--- src/rtl/mult_div_unit_if.sv ---
// Issue/result bundle between the execute stage and the multiply/divide unit.
// start is taken on a rising edge only while busy is low; done pulses for one cycle when hi/lo hold the new result.
interface mult_div_unit_if #(
  parameter int WIDTH = 32
);
  logic             start;
  logic [2:0]       op;
  logic [WIDTH-1:0] rs_data;
  logic [WIDTH-1:0] rt_data;
  logic             busy;
  logic             done;
  logic             div_by_zero;
  logic [WIDTH-1:0] hi;
  logic [WIDTH-1:0] lo;

  modport master (
    output start, op, rs_data, rt_data,
    input  busy, done, div_by_zero, hi, lo
  );

  modport slave (
    input  start, op, rs_data, rt_data,
    output busy, done, div_by_zero, hi, lo
  );
endinterface

--- src/rtl/mult_div_unit.sv ---
// Iterative signed/unsigned multiply and divide owning the HI/LO registers.
// One product or quotient bit per CALC cycle, sign fix-up and HI/LO write in FIX.
module mult_div_unit #(
  parameter int WIDTH = 32
) (
  input  logic           clk,
  input  logic           rst_n,
  mult_div_unit_if.slave bus,
  output logic [1:0]     fsm_state
);

  localparam int CW = $clog2(WIDTH);
  localparam logic [CW-1:0] LAST = CW'(WIDTH - 1);

  localparam logic [2:0] OP_MTHI = 3'b100;
  localparam logic [2:0] OP_MTLO = 3'b101;

  typedef enum logic [1:0] {
    S_IDLE = 2'd0,
    S_CALC = 2'd1,
    S_FIX  = 2'd2
  } state_t;

  state_t state, state_nxt;

  logic [CW-1:0]      cnt;
  logic [2*WIDTH-1:0] acc;
  logic [WIDTH-1:0]   opnd;
  logic               is_div;
  logic               neg_main;
  logic               neg_rem;
  logic               zero_div;
  logic [WIDTH-1:0]   hi_q, lo_q;
  logic               done_q, dbz_q;

  logic load, step, commit, wr_hi, wr_lo;
  logic arith_op;

  assign arith_op = ~bus.op[2];

  // State register
  always_ff @(posedge clk or negedge rst_n) begin
    if (!rst_n) state <= S_IDLE;
    else        state <= state_nxt;
  end

  // Next-state logic
  always_comb begin
    state_nxt = state;
    case (state)
      S_IDLE:  if (bus.start && arith_op) state_nxt = S_CALC;
      S_CALC:  if (cnt == LAST) state_nxt = S_FIX;
      S_FIX:   state_nxt = S_IDLE;
      default: state_nxt = S_IDLE;
    endcase
  end

  // Control strobes; start outside IDLE never reaches the datapath
  always_comb begin
    load   = 1'b0;
    step   = 1'b0;
    commit = 1'b0;
    wr_hi  = 1'b0;
    wr_lo  = 1'b0;
    case (state)
      S_IDLE: begin
        if (bus.start) begin
          load  = arith_op;
          wr_hi = (bus.op == OP_MTHI);
          wr_lo = (bus.op == OP_MTLO);
        end
      end
      S_CALC:  step   = 1'b1;
      S_FIX:   commit = 1'b1;
      default: ;
    endcase
  end

  // Operand capture: magnitudes for the signed ops; a zero divisor keeps the raw dividend
  logic             rs_neg, rt_neg, div_zero_in;
  logic [WIDTH-1:0] rs_mag, rt_mag;

  always_comb begin
    rs_neg      = ~bus.op[0] & bus.rs_data[WIDTH-1];
    rt_neg      = ~bus.op[0] & bus.rt_data[WIDTH-1];
    div_zero_in = bus.op[1] & (bus.rt_data == '0);
    rs_mag      = (rs_neg && !div_zero_in) ? -bus.rs_data : bus.rs_data;
    rt_mag      = rt_neg ? -bus.rt_data : bus.rt_data;
  end

  // One iteration: shift-add for multiply, restoring subtract for divide
  logic [WIDTH-1:0]   acc_hi, acc_lo;
  logic [WIDTH:0]     mul_sum;
  logic [WIDTH:0]     div_part, div_diff;
  logic               div_ge;
  logic [2*WIDTH-1:0] mul_next, div_next;

  always_comb begin
    acc_hi   = acc[2*WIDTH-1:WIDTH];
    acc_lo   = acc[WIDTH-1:0];
    mul_sum  = {1'b0, acc_hi} + {1'b0, (acc[0] ? opnd : {WIDTH{1'b0}})};
    mul_next = {mul_sum, acc_lo[WIDTH-1:1]};
    div_part = {acc_hi, acc_lo[WIDTH-1]};
    div_ge   = (div_part >= {1'b0, opnd});
    div_diff = div_part - {1'b0, opnd};
    div_next = div_ge ? {div_diff[WIDTH-1:0], acc_lo[WIDTH-2:0], 1'b1}
                      : {div_part[WIDTH-1:0], acc_lo[WIDTH-2:0], 1'b0};
  end

  // Sign fix-up applied in FIX
  logic [2*WIDTH-1:0] prod_res;
  logic [WIDTH-1:0]   quo_res, rem_res, res_hi, res_lo;

  always_comb begin
    prod_res = neg_main ? -acc : acc;
    quo_res  = neg_main ? -acc_lo : acc_lo;
    rem_res  = neg_rem  ? -acc_hi : acc_hi;
    res_hi   = is_div ? rem_res : prod_res[2*WIDTH-1:WIDTH];
    res_lo   = is_div ? quo_res : prod_res[WIDTH-1:0];
  end

  always_ff @(posedge clk or negedge rst_n) begin
    if (!rst_n) begin
      cnt      <= '0;
      acc      <= '0;
      opnd     <= '0;
      is_div   <= 1'b0;
      neg_main <= 1'b0;
      neg_rem  <= 1'b0;
      zero_div <= 1'b0;
      hi_q     <= '0;
      lo_q     <= '0;
      done_q   <= 1'b0;
      dbz_q    <= 1'b0;
    end else begin
      done_q <= commit;
      dbz_q  <= commit & zero_div;
      if (load) begin
        cnt      <= '0;
        acc      <= {{WIDTH{1'b0}}, rs_mag};
        opnd     <= rt_mag;
        is_div   <= bus.op[1];
        neg_main <= (rs_neg ^ rt_neg) & ~div_zero_in;
        neg_rem  <= rs_neg & bus.op[1] & ~div_zero_in;
        zero_div <= div_zero_in;
      end else if (step) begin
        cnt <= cnt + 1'b1;
        acc <= is_div ? div_next : mul_next;
      end
      if (commit) begin
        hi_q <= res_hi;
        lo_q <= res_lo;
      end
      if (wr_hi) hi_q <= bus.rs_data;
      if (wr_lo) lo_q <= bus.rs_data;
    end
  end

  assign bus.busy        = (state != S_IDLE);
  assign bus.done        = done_q;
  assign bus.div_by_zero = dbz_q;
  assign bus.hi          = hi_q;
  assign bus.lo          = lo_q;
  assign fsm_state       = state;

endmodule
--- src/flat_wrapper.sv ---
// flat-port wrapper written by rule: the top's interface ports become plain ports
module mult_div_unit_flat 
#(
  parameter int WIDTH = 32
)
  (clk, rst_n, fsm_state, bus_start, bus_op, bus_rs_data, bus_rt_data, bus_busy, bus_done, bus_div_by_zero, bus_hi, bus_lo);
  mult_div_unit_if #(.WIDTH(WIDTH)) bus_i ();
  input  logic clk;
  input  logic rst_n;
  output logic [1:0] fsm_state;
  input wire logic [$bits(bus_i.start)-1:0] bus_start;
  input wire logic [$bits(bus_i.op)-1:0] bus_op;
  input wire logic [$bits(bus_i.rs_data)-1:0] bus_rs_data;
  input wire logic [$bits(bus_i.rt_data)-1:0] bus_rt_data;
  output wire logic [$bits(bus_i.busy)-1:0] bus_busy;
  output wire logic [$bits(bus_i.done)-1:0] bus_done;
  output wire logic [$bits(bus_i.div_by_zero)-1:0] bus_div_by_zero;
  output wire logic [$bits(bus_i.hi)-1:0] bus_hi;
  output wire logic [$bits(bus_i.lo)-1:0] bus_lo;
  assign bus_i.start = bus_start;
  assign bus_i.op = bus_op;
  assign bus_i.rs_data = bus_rs_data;
  assign bus_i.rt_data = bus_rt_data;
  assign bus_busy = bus_i.busy;
  assign bus_done = bus_i.done;
  assign bus_div_by_zero = bus_i.div_by_zero;
  assign bus_hi = bus_i.hi;
  assign bus_lo = bus_i.lo;
  mult_div_unit #(.WIDTH(WIDTH)) u_core (.clk(clk), .rst_n(rst_n), .bus(bus_i), .fsm_state(fsm_state));
endmodule
--- config.mk ---
export PLATFORM = asap7
export DESIGN_NAME = mult_div_unit_flat
export DESIGN_NICKNAME = d
export VERILOG_FILES = /design/src/rtl/mult_div_unit_if.sv /design/src/rtl/mult_div_unit.sv /design/src/flat_wrapper.sv
export SDC_FILE = /design/constraint.sdc
export NUM_CORES = 1
export LEC_CHECK = 0
export BUFFER_PORTS_ARGS = -buffer_cell BUFx2_ASAP7_75t_R
export CAP_MARGIN = 20
export CORE_ASPECT_RATIO = 1.25
export CORE_UTILIZATION = 50
export CORNER = WC
export DETAILED_ROUTE_END_ITERATION = 6
export GPL_ROUTABILITY_DRIVEN = 0
export HOLD_SLACK_MARGIN = 10.0
export PLACE_DENSITY = 0.75
export RECOVER_POWER = 50
export SETUP_SLACK_MARGIN = 50.0
export SLEW_MARGIN = 20
export SYNTH_ARGS = -nofsm -noshare
export SYNTH_HDL_FRONTEND = slang
export SYNTH_SLANG_ARGS = --single-unit
--- constraint.sdc ---
# times in ps, capacitances in fF
create_clock -name clk -period 985 [get_ports clk]
set_clock_uncertainty 20 [all_clocks]
set_input_delay 49.25 -clock clk [delete_from_list [all_inputs] [get_ports clk]]
set_output_delay 49.25 -clock clk [all_outputs]
set_load 1 [all_outputs]
==> metrics.cfg, run 1 <==
[global_routing]
grt_start_max_net_pins=75
grt_overflow=0
grt_busiest_layer=M3
use_m4_pct=2.45
grt_pass1_wl_mm=10.9
first_global_vias=20000
grt_use_m2_pct=28.8
track_usage_pct=13.8
use_m3_pct=31.7

[synth]
syn_area_um2=267
ys.flop_type=DFFASRHQNx1
synth.area.top_cells=DFFASRHQNx1 25%, XNOR2x2 12%, AO21x1 6.6%, AND2x2 5.2%, OA21x2 5.0%
ys_seq_elements=173
syn_inst=2122
synth_top_area_share_pct=24.6
synth_top_area_cell=DFFASRHQNx1
yosysSeqAreaShare_pct=24.6
yosysUniqueCellTypes=45
async_reset_ff_share_pct=100
syn_area_per_cell_um2=0.126
yosys_warnings=1

[die]
core-area_um2=529
die_w_um=22.7
dieHeight_um=27.8
rows=95
dieArea_um2=631
start_util_pct=50.5
pin_count=139

[drt]
drt_iter0_markers=619
drtPass1Iterations=4
dr_total_vias=22300
drt-total-wl_mm=7.28
post_drt_wl_per_cell_um=2.71
viasPerCell=8.31
routed-wl-m4_um=854
drc=0
m3_length_mm=3.98
routedLengthm2_mm=2.22
ant_nets=0

[clock_tree]
clk_latency_ps=121
cts_made_buffers=17
cts_setup_buffers=0
path_clk_slew_ps=21
cts.sinks=173
cts_tree=built
cts.path.max_buffers=2
cts-hold-fix-buffers=147
root_buffer=BUFx8
cts_htree_levels=4

[finish]
antenna_cells=0
drive_gt1_share_pct=43.9
final_cell_area_um2=300
area_growth_pct=12.4
fin_cells=2684
nets=2553
finish.utilization_pct=56.7

[critical_path]
worst-path-max-fanout=24
required_ps=1069
end_kind=register
arrival_ps=944
startpoint_type=register
path_class=register to register

[power]
finalPower_mw=2.27
ir_worst_vdd_mv=2.76
power_density_mw_per_mm2=7570
p_leak_nw=2960

[run_status]
violations=slew limit
outcome=finished with violations

[timing]
tightest_slew_ps=550
setup_tns_ps=0
finalCritPeriodShare_pct=87.3
grt_setup_unrepaired=no
fin_hold_ws_ps=10.8
finalSetupViolCount=0
slew_viol_final=146
fin_ws_ps=125
hold_viol_final=0
fmax_mhz=1160
period_minus_slack_ps=860
relSlewSlack_pct=-71.9

[placed_design]
io_buffers=138
place.detailed.hpwl_mm=5.38
dp.cells=2505
dp_slack_ps=70.2
placed_cell_area_um2=282

[min_path]
hp-class=input port to register

[run]
cap_violations=0

## critical path: stages, from the launching register on
cell and delay (ps):
DFFASRHQNx1 161, INVx1 66, OA211x2 78, AO21x1 46, OR4x1 93, NAND3x1 44, AO211x2 54, BUFx2 84
AND2x2 72, OR4x1 36, XNOR2x2 53, AO21x1 32
## cells in the final DEF, fill, tap and decap left out, types with 7 or more instances in the layout
master,synthesis,final
BUFx2,166,335
XNOR2x2,204,204
AO21x1,201,201
DFFASRHQNx1,173,173
TIEHIx1,1,173
INVx1,165,163
AND2x2,160,160
OA21x2,132,132
NOR2x1,103,103
NAND2x1,97,97
AO221x1,91,91
AND3x1,87,87
OR3x1,64,64
XOR2x2,60,60
OA211x2,51,51
OR2x2,46,46
AND4x1,41,41
MAJx2,38,38
OAI21x1,35,35
OR4x1,32,32
AOI21x1,32,32
AO32x1,26,26
AND5x1,19,19
AOI22x1,18,18
AO22x1,16,16
BUFx16f,0,16
OR5x1,9,9
OA22x2,7,7
## cell usage after synthesis, types with 51 or more instances
cell type / instances
AND2x2: 160
AND3x1: 87
AO21x1: 201
AO221x1: 91
BUFx2: 166
DFFASRHQNx1: 173
INVx1: 165
NAND2x1: 97
NOR2x1: 103
OA211x2: 51
OA21x2: 132
OR3x1: 64
XNOR2x2: 204
XOR2x2: 60
## where the power goes
part	total, mW	leakage, nW	internal, mW	switching, mW
logic	1.68	2390	0.930	0.746
registers	0.413	426	0.291	0.121
clock network	0.182	146	0.104	0.0780
## kinds of logic after synthesis
family / synth area share, %
other: 0.0164
AOI/OAI and AO/OA: 27.2
adders and majority gates: 2.02
xor gates and xnor gates: 15.9
and+or+nand+nor: 22.7
DFF: 24.6
buffers and inverters: 7.55
## state kept, by name, indices dropped and copies added, names as in the netlist
register,cells
u_core.bus.hi,32
u_core.neg_rem,1
u_core.bus.lo,32
u_core.bus.div_by_zero,1
u_core.neg_main,1
u_core.acc,64
u_core.bus.done,1
u_core.fsm_state,2
u_core.zero_div,1
u_core.is_div,1
u_core.opnd,32
u_core.cnt,5
## final timing paths
check | from | to | slack (ps) | cells past startpoint
setup / recovery | u_core.acc[38]$_DFFE_PN0P_ | u_core.acc[60]$_DFFE_PN0P_ | 125 | 11
hold / removal | bus_rt_data[31] | u_core.opnd[31]$_DFFE_PN0P_ | 11 | 4
setup reg to reg | u_core.acc[38]$_DFFE_PN0P_ | u_core.acc[60]$_DFFE_PN0P_ | 125 | 11
hold reg to reg | u_core.bus.lo[1]$_DFFE_PN0P_ | u_core.bus.lo[1]$_DFFE_PN0P_ | 63 | 1
max in group asynchronous | rst_n | u_core.cnt[3]$_DFFE_PN0P_ | 688 | 4
min in group asynchronous | rst_n | u_core.opnd[19]$_DFFE_PN0P_ | 45 | 4
## layout make-up
type,count,area [um2]
timing repair buffer,342,25.4
tie,173,7.57
clock buffer,20,5.73
inverter,165,7.26
multi-input combinational,1609,181
sequential,173,65.6
tap,190,5.54
fill,2708,229
clock inverter,12,1.92
## metal layers
| layer | vias to the layer above | part of all wire, % |
|---|---|---|
| M1 | 8016 | - |
| M2 | 12300 | 30 |
| M3 | 1757 | 55 |
| M4 | 188 | 12 |
| M5 | 10 | 2.9 |
| M6 | 4 | 0.15 |
| M7 | - | 0.069 |
Power figures use the tool's default switching activity.
==> run 2, diff against run 1 <==
==> constraint.sdc (replaced) <==
# times in ps, capacitances in fF
create_clock -name clk -period 985 [get_ports clk]
set_clock_uncertainty 20 [all_clocks]
set_input_delay 147.75 -clock clk [delete_from_list [all_inputs] [get_ports clk]]
set_output_delay 147.75 -clock clk [all_outputs]
set_load 1 [all_outputs]
==> run 2 against run 1 <==
  * Cell count decreased by 4.9%
  * Global-route usage fell by 0.29 points
  * Count of clock-buffer cells in the layout is 2 higher
  * Worst hold slack better by 43 ps
  * Utilization shrank 2.0 points
  * Register-to-register slack improved by 4 ps
  * Sequential share of layout area increased by 0.79 points
  * The flow still finishes with violations (slew limit)
  * Setup slack lost 0.083 ps
  * Routed wire length is 1.7% lower
  * First-iteration DRC count did not move
==> metrics.cfg, run 2 (synthesis gave the netlist of run 1 again) <==
[run_status]
outcome=finished with violations
violations=slew limit

[timing]
period_minus_slack_ps=860
slew_viol_final=244
finalSetupViolCount=0
fmax_mhz=1160
tightest_slew_ps=486
finalCritPeriodShare_pct=87.3
grt_setup_unrepaired=no
hold_viol_final=0
relSlewSlack_pct=-51.9
fin_ws_ps=125
setup_tns_ps=0

[die]
core-area_um2=529
pin_count=139
start_util_pct=50.5
dieHeight_um=27.8
die_w_um=22.7
rows=95
dieArea_um2=631

[min_path]
hold_start=bus_rt_data[4]
whs_endpoint=u_core.opnd[4]$_DFFE_PN0P_
hold_path_depth=3
hp-class=input port to register

[power]
p_leak_nw=2830
ir_worst_vdd_mv=2.47
power_density_mw_per_mm2=7820

[finish]
nets=2421
fillCellCount=2779
area_growth_pct=8.49
final_cell_mix=206 x BUFx2, 204 x XNOR2x2, 201 x AO21x1, 173 x DFFASRHQNx1, 173 x TIEHIx1
layout_commonest_cell=BUFx2
finish.utilization_pct=54.7
antenna_cells=0
drive_gt1_share_pct=40.7
largest_reg_flops=64
largest-register=u_core.acc

[critical_path]
slowest_delay_ps=88
arrival_ps=916
required_ps=1041
critPathSlowestCell=OR4x1
rr_endpoint=u_core.acc[60]$_DFFE_PN0P_
path_class=input port to register
reg2reg_depth=12
end_kind=register
cp_cell_sequence=BUFx2 > OR5x1 > OR4x1 > OR4x1 > OR3x1 > OR4x1 > OR4x1 > OA211x2 > BUFx5 > OA21x2 > XOR2x2 > OA21x2
cp_common_cell=OR4x1
worst-path-max-fanout=32
startpoint_type=input port
r2r_start=u_core.acc[0]$_DFFE_PN0P_
reg2reg_slack_ps=129

[clock_tree]
cts_htree_levels=4
ctsResizeCount=0
root_buffer=BUFx8
cts_made_buffers=17
cts.path.max_buffers=2
cts_setup_buffers=0
cts_tree=built
clk_latency_ps=121
cts-hold-fix-buffers=0
path_clk_slew_ps=21
cts.sinks=173

[global_routing]
track_usage_pct=13.5
grt_overflow=0
first_global_vias=19400
grt_start_max_net_pins=75
grt_pass1_wl_mm=10.7

[drt]
drtPass1Iterations=6
drt-total-wl_mm=7.16
viasPerCell=8.48
drc=0
drt_iter0_markers=619
dr_total_vias=21600
ant_nets=0
post_drt_wl_per_cell_um=2.80

[placed_design]
dp_slack_ps=17.9
place.detailed.hpwl_mm=5.39
io_buffers=138

[run]
cap_violations=0

-- run 2: layout make-up --
| type | count | area [um2] | area share, % |
|---|---|---|---|
| tie | 173 | 7.57 | 2.61 |
| multi-input combinational | 1609 | 181 | 62.6 |
| tap | 190 | 5.54 | 1.91 |
| timing repair buffer | 210 | 15.6 | 5.39 |
| sequential | 173 | 65.6 | 22.6 |
| clock inverter | 10 | 0.991 | 0.342 |
| clock buffer | 22 | 5.90 | 2.04 |
| inverter | 165 | 7.26 | 2.51 |
-- run 2: routing by layer --
layer	up-vias	share of wire, %	wire length [um]	global-route usage (%)
M1	7750	-	-	-
M2	11900	30	2140	28.3
M3	1812	54	3850	30.5
M4	216	12	892	2.32
M5	3	3.6	257	3.53
M6	2	0.070	5	0.0991
M7	-	0.15	11	0.196
-- run 2: worst max-delay path by stage --
stage	from	to	slack (ps)	cells past startpoint
finish	bus_rt_data[3]	u_core.acc[2]$_DFFE_PN0P_	125	12
global route	u_core.acc[0]$_DFFE_PN0P_	u_core.acc[60]$_DFFE_PN0P_	113	12
floorplan	bus_rt_data[4]	u_core.acc[9]$_DFFE_PN0P_	62	13
detailed placement	bus_rt_data[3]	u_core.acc[27]$_DFFE_PN0P_	18	12
global placement	bus_rt_data[3]	u_core.acc[27]$_DFFE_PN0P_	23	12
CTS	bus_rt_data[3]	u_core.acc[27]$_DFFE_PN0P_	133	12
-- run 2: through the flow --
| stage | cell area, um2 | power, mW | std cells | hold slack, ps |
|---|---|---|---|---|
| finish | 290 | 2.27 | 2552 | 53.7 |
| global route | 290 | 2.33 | 2552 | 48.2 |
| CTS | 290 | 2.24 | 2552 | 22.6 |
| detailed placement | 283 | 2.06 | 2520 | 62.6 |
| global placement | 283 | 2.04 | 2520 | 62.7 |
| floorplan | 275 | 1.85 | 2294 | 59.0 |
-- run 2: power breakdown --
part	switching, mW	total (mW)	leakage (nW)	internal (mW)
logic	0.763	1.69	2250	0.925
clock network	0.0746	0.179	144	0.104
registers	0.104	0.396	426	0.291
-- run 2: critical path: cells and delay by family --
| kind | cells | cell delay, ps |
|---|---|---|
| buffers and inverters | 2 | 95 |
| xor gates and xnor gates | 1 | 49 |
| and+or+nand+nor | 6 | 474 |
| AOI/OAI and AO/OA | 3 | 133 |
==> run 3, diff against run 2 <==
CORE_ASPECT_RATIO = unset   (was 1.25)
==> run 3 against run 2 <==
  * Utilization rose by 0.081 points
  * First-iteration DRC count rose by 4.4%
  * Highest routed layer is now M6
  * Via count rose by 1.3%
  * The run still ends with slew limit unresolved
  * Non-clock buffer count rose by 1
  * Cell count fell by 0.74%
  * Routed wire length rose by 1.3%
==> metrics.cfg, run 3 (synthesis gave the netlist of run 1 again) <==
[drt]
m3_length_mm=3.69
routedLengthm2_mm=2.34
post_drt_wl_per_cell_um=2.86
drt_iter0_markers=646
drtPass1Iterations=4
dr_total_vias=21900
drc=0
drt-total-wl_mm=7.25
viasPerCell=8.66
ant_nets=0
routed-wl-m4_um=985

[power]
clockPowerShare_pct=8.2
finalPower_mw=2.27
seqPwrFrac_pct=17.3
p_sw_share_pct=41.7
p_leak_nw=2840
internal_power_mw=1.32
power_density_mw_per_mm2=7830
p_sw_mw=0.948
ir_worst_vdd_mv=2.43
power_frac_comb_pct=74.5

[die]
dieHeight_um=25.1
dieArea_um2=630
core-area_um2=529
start_util_pct=50.5
die_w_um=25.1
pin_count=139
rows=85

[placed_design]
place.detailed.hpwl_mm=5.49
io_buffers=138

[timing]
finalCritPeriodShare_pct=87.2
setup_tns_ps=0
tightest_slew_ps=535
fin_hold_ws_ps=40.6
finalSetupViolCount=0
hold_viol_final=0
relSlewSlack_pct=-67.3
period_minus_slack_ps=859
grt_setup_unrepaired=no
slew_viol_final=135
fmax_mhz=1160

[critical_path]
critical-path-top-delay-family=compound AO/OA/AOI/OAI gates
crit_buf_inv=2
arrival_ps=930
slowest_delay_ps=145
critPathSlowestCell=DFFASRHQNx1
startpoint_type=register
path_class=register to register
cp_cell_sequence=BUFx6f > BUFx2 > NOR2x1 > XNOR2x2 > NAND2x1 > OR2x2 > AO21x1 > OA22x2 > OA22x2 > NAND2x1 > AO221x1 > AO32x1
end_kind=register
required_ps=1056
worst-path-max-fanout=57

[clock_tree]
cts.sinks=173
cts_setup_buffers=0
path_clk_slew_ps=23
cts_htree_levels=4
cts.path.max_buffers=2
clk_latency_ps=133
cts-hold-fix-buffers=0
cts_made_buffers=17
root_buffer=BUFx8
cts_tree=built
ctsResizeCount=0

[global_routing]
grt_start_max_net_pins=75
grt_pass1_wl_mm=10.8
first_global_vias=19200
grt_overflow=0
track_usage_pct=13.7

[finish]
largest_reg_flops=64
drive_gt1_share_pct=40.8
final_cell_mix=204 x XNOR2x2, 202 x BUFx2, 201 x AO21x1, 173 x DFFASRHQNx1, 173 x TIEHIx1
area_growth_pct=8.67
antenna_cells=0
fillCellCount=2736
nets=2422
finish.utilization_pct=54.8
layout_commonest_cell=XNOR2x2
largest-register=u_core.acc

[run]
cap_violations=0

[min_path]
hp-class=input port to register

[run_status]
violations=slew limit
outcome=finished with violations

==> run 3: changes by cell type in the layout (fill, tap and decap cells not counted), sizes merged <==
cell,previous run,this run
BUF,232,230
CKINVDC,0,3
==> run 3: layout make-up <==
type / instances / area [um2] / area share (%)
inverter: 165 / 7.26 / 2.50
multi-input combinational: 1609 / 181 / 62.5
clock inverter: 13 / 2.10 / 0.724
clock buffer: 19 / 5.69 / 1.96
tap: 170 / 4.96 / 1.71
sequential: 173 / 65.6 / 22.6
tie: 173 / 7.57 / 2.61
timing repair buffer: 211 / 15.8 / 5.44
==> run 3: layer usage <==
layer  part of all wire, %  track usage (%)  vias up
M3                      51             28.7     1885
M7                       0                0        -
M1                       -                -     7752
M5                     3.2             3.50        3
M2                      32             30.5    12100
M4                      14             3.72      185
M6                   0.041                0        0
==> run 3: path summary, 6_finish.rpt <==
path                                               from                      endpoint  slack (ps)  cells past startpoint
max                           u_core.acc[0]$_DFFE_PN0P_    u_core.acc[63]$_DFFE_PN0P_         126                     12
min                                     bus_rt_data[19]   u_core.opnd[19]$_DFFE_PN0P_          41                      3
max reg2reg                   u_core.acc[0]$_DFFE_PN0P_    u_core.acc[63]$_DFFE_PN0P_         126                     12
min reg2reg                u_core.bus.lo[1]$_DFFE_PN0P_  u_core.bus.lo[1]$_DFFE_PN0P_          63                      1
max in group asynchronous                         rst_n    u_core.acc[52]$_DFFE_PN0P_         441                      2
min in group asynchronous                         rst_n  u_core.bus.lo[6]$_DFFE_PN0P_         122                      1
==> run 3: per-stage QoR <==
step	instance area [um2]	cells	setup WS, ps
2_1_floorplan	275	2294	62.5
3_3_place_gp	283	2501	35.2
3_5_place_dp	283	2501	24.7
4_1_cts	290	2533	147
5_1_grt	290	2533	130
6_report	290	2533	126
==> run 3: power by group through the flow <==
stage | registers (mW) | logic (mW) | clock network, mW
2_1_floorplan | 0.349 | 1.50 | 0
3_3_place_gp | 0.391 | 1.66 | 0
3_5_place_dp | 0.393 | 1.67 | 0
4_1_cts | 0.390 | 1.68 | 0.186
5_1_grt | 0.398 | 1.75 | 0.193
6_report | 0.392 | 1.69 | 0.186
==> run 3: tightest hold or removal path: cells and delay by family <==
family                    cells  cell delay (ps)
xor gates and xnor gates      1               34
AOI/OAI and AO/OA             1               12
buffers and inverters         1               24
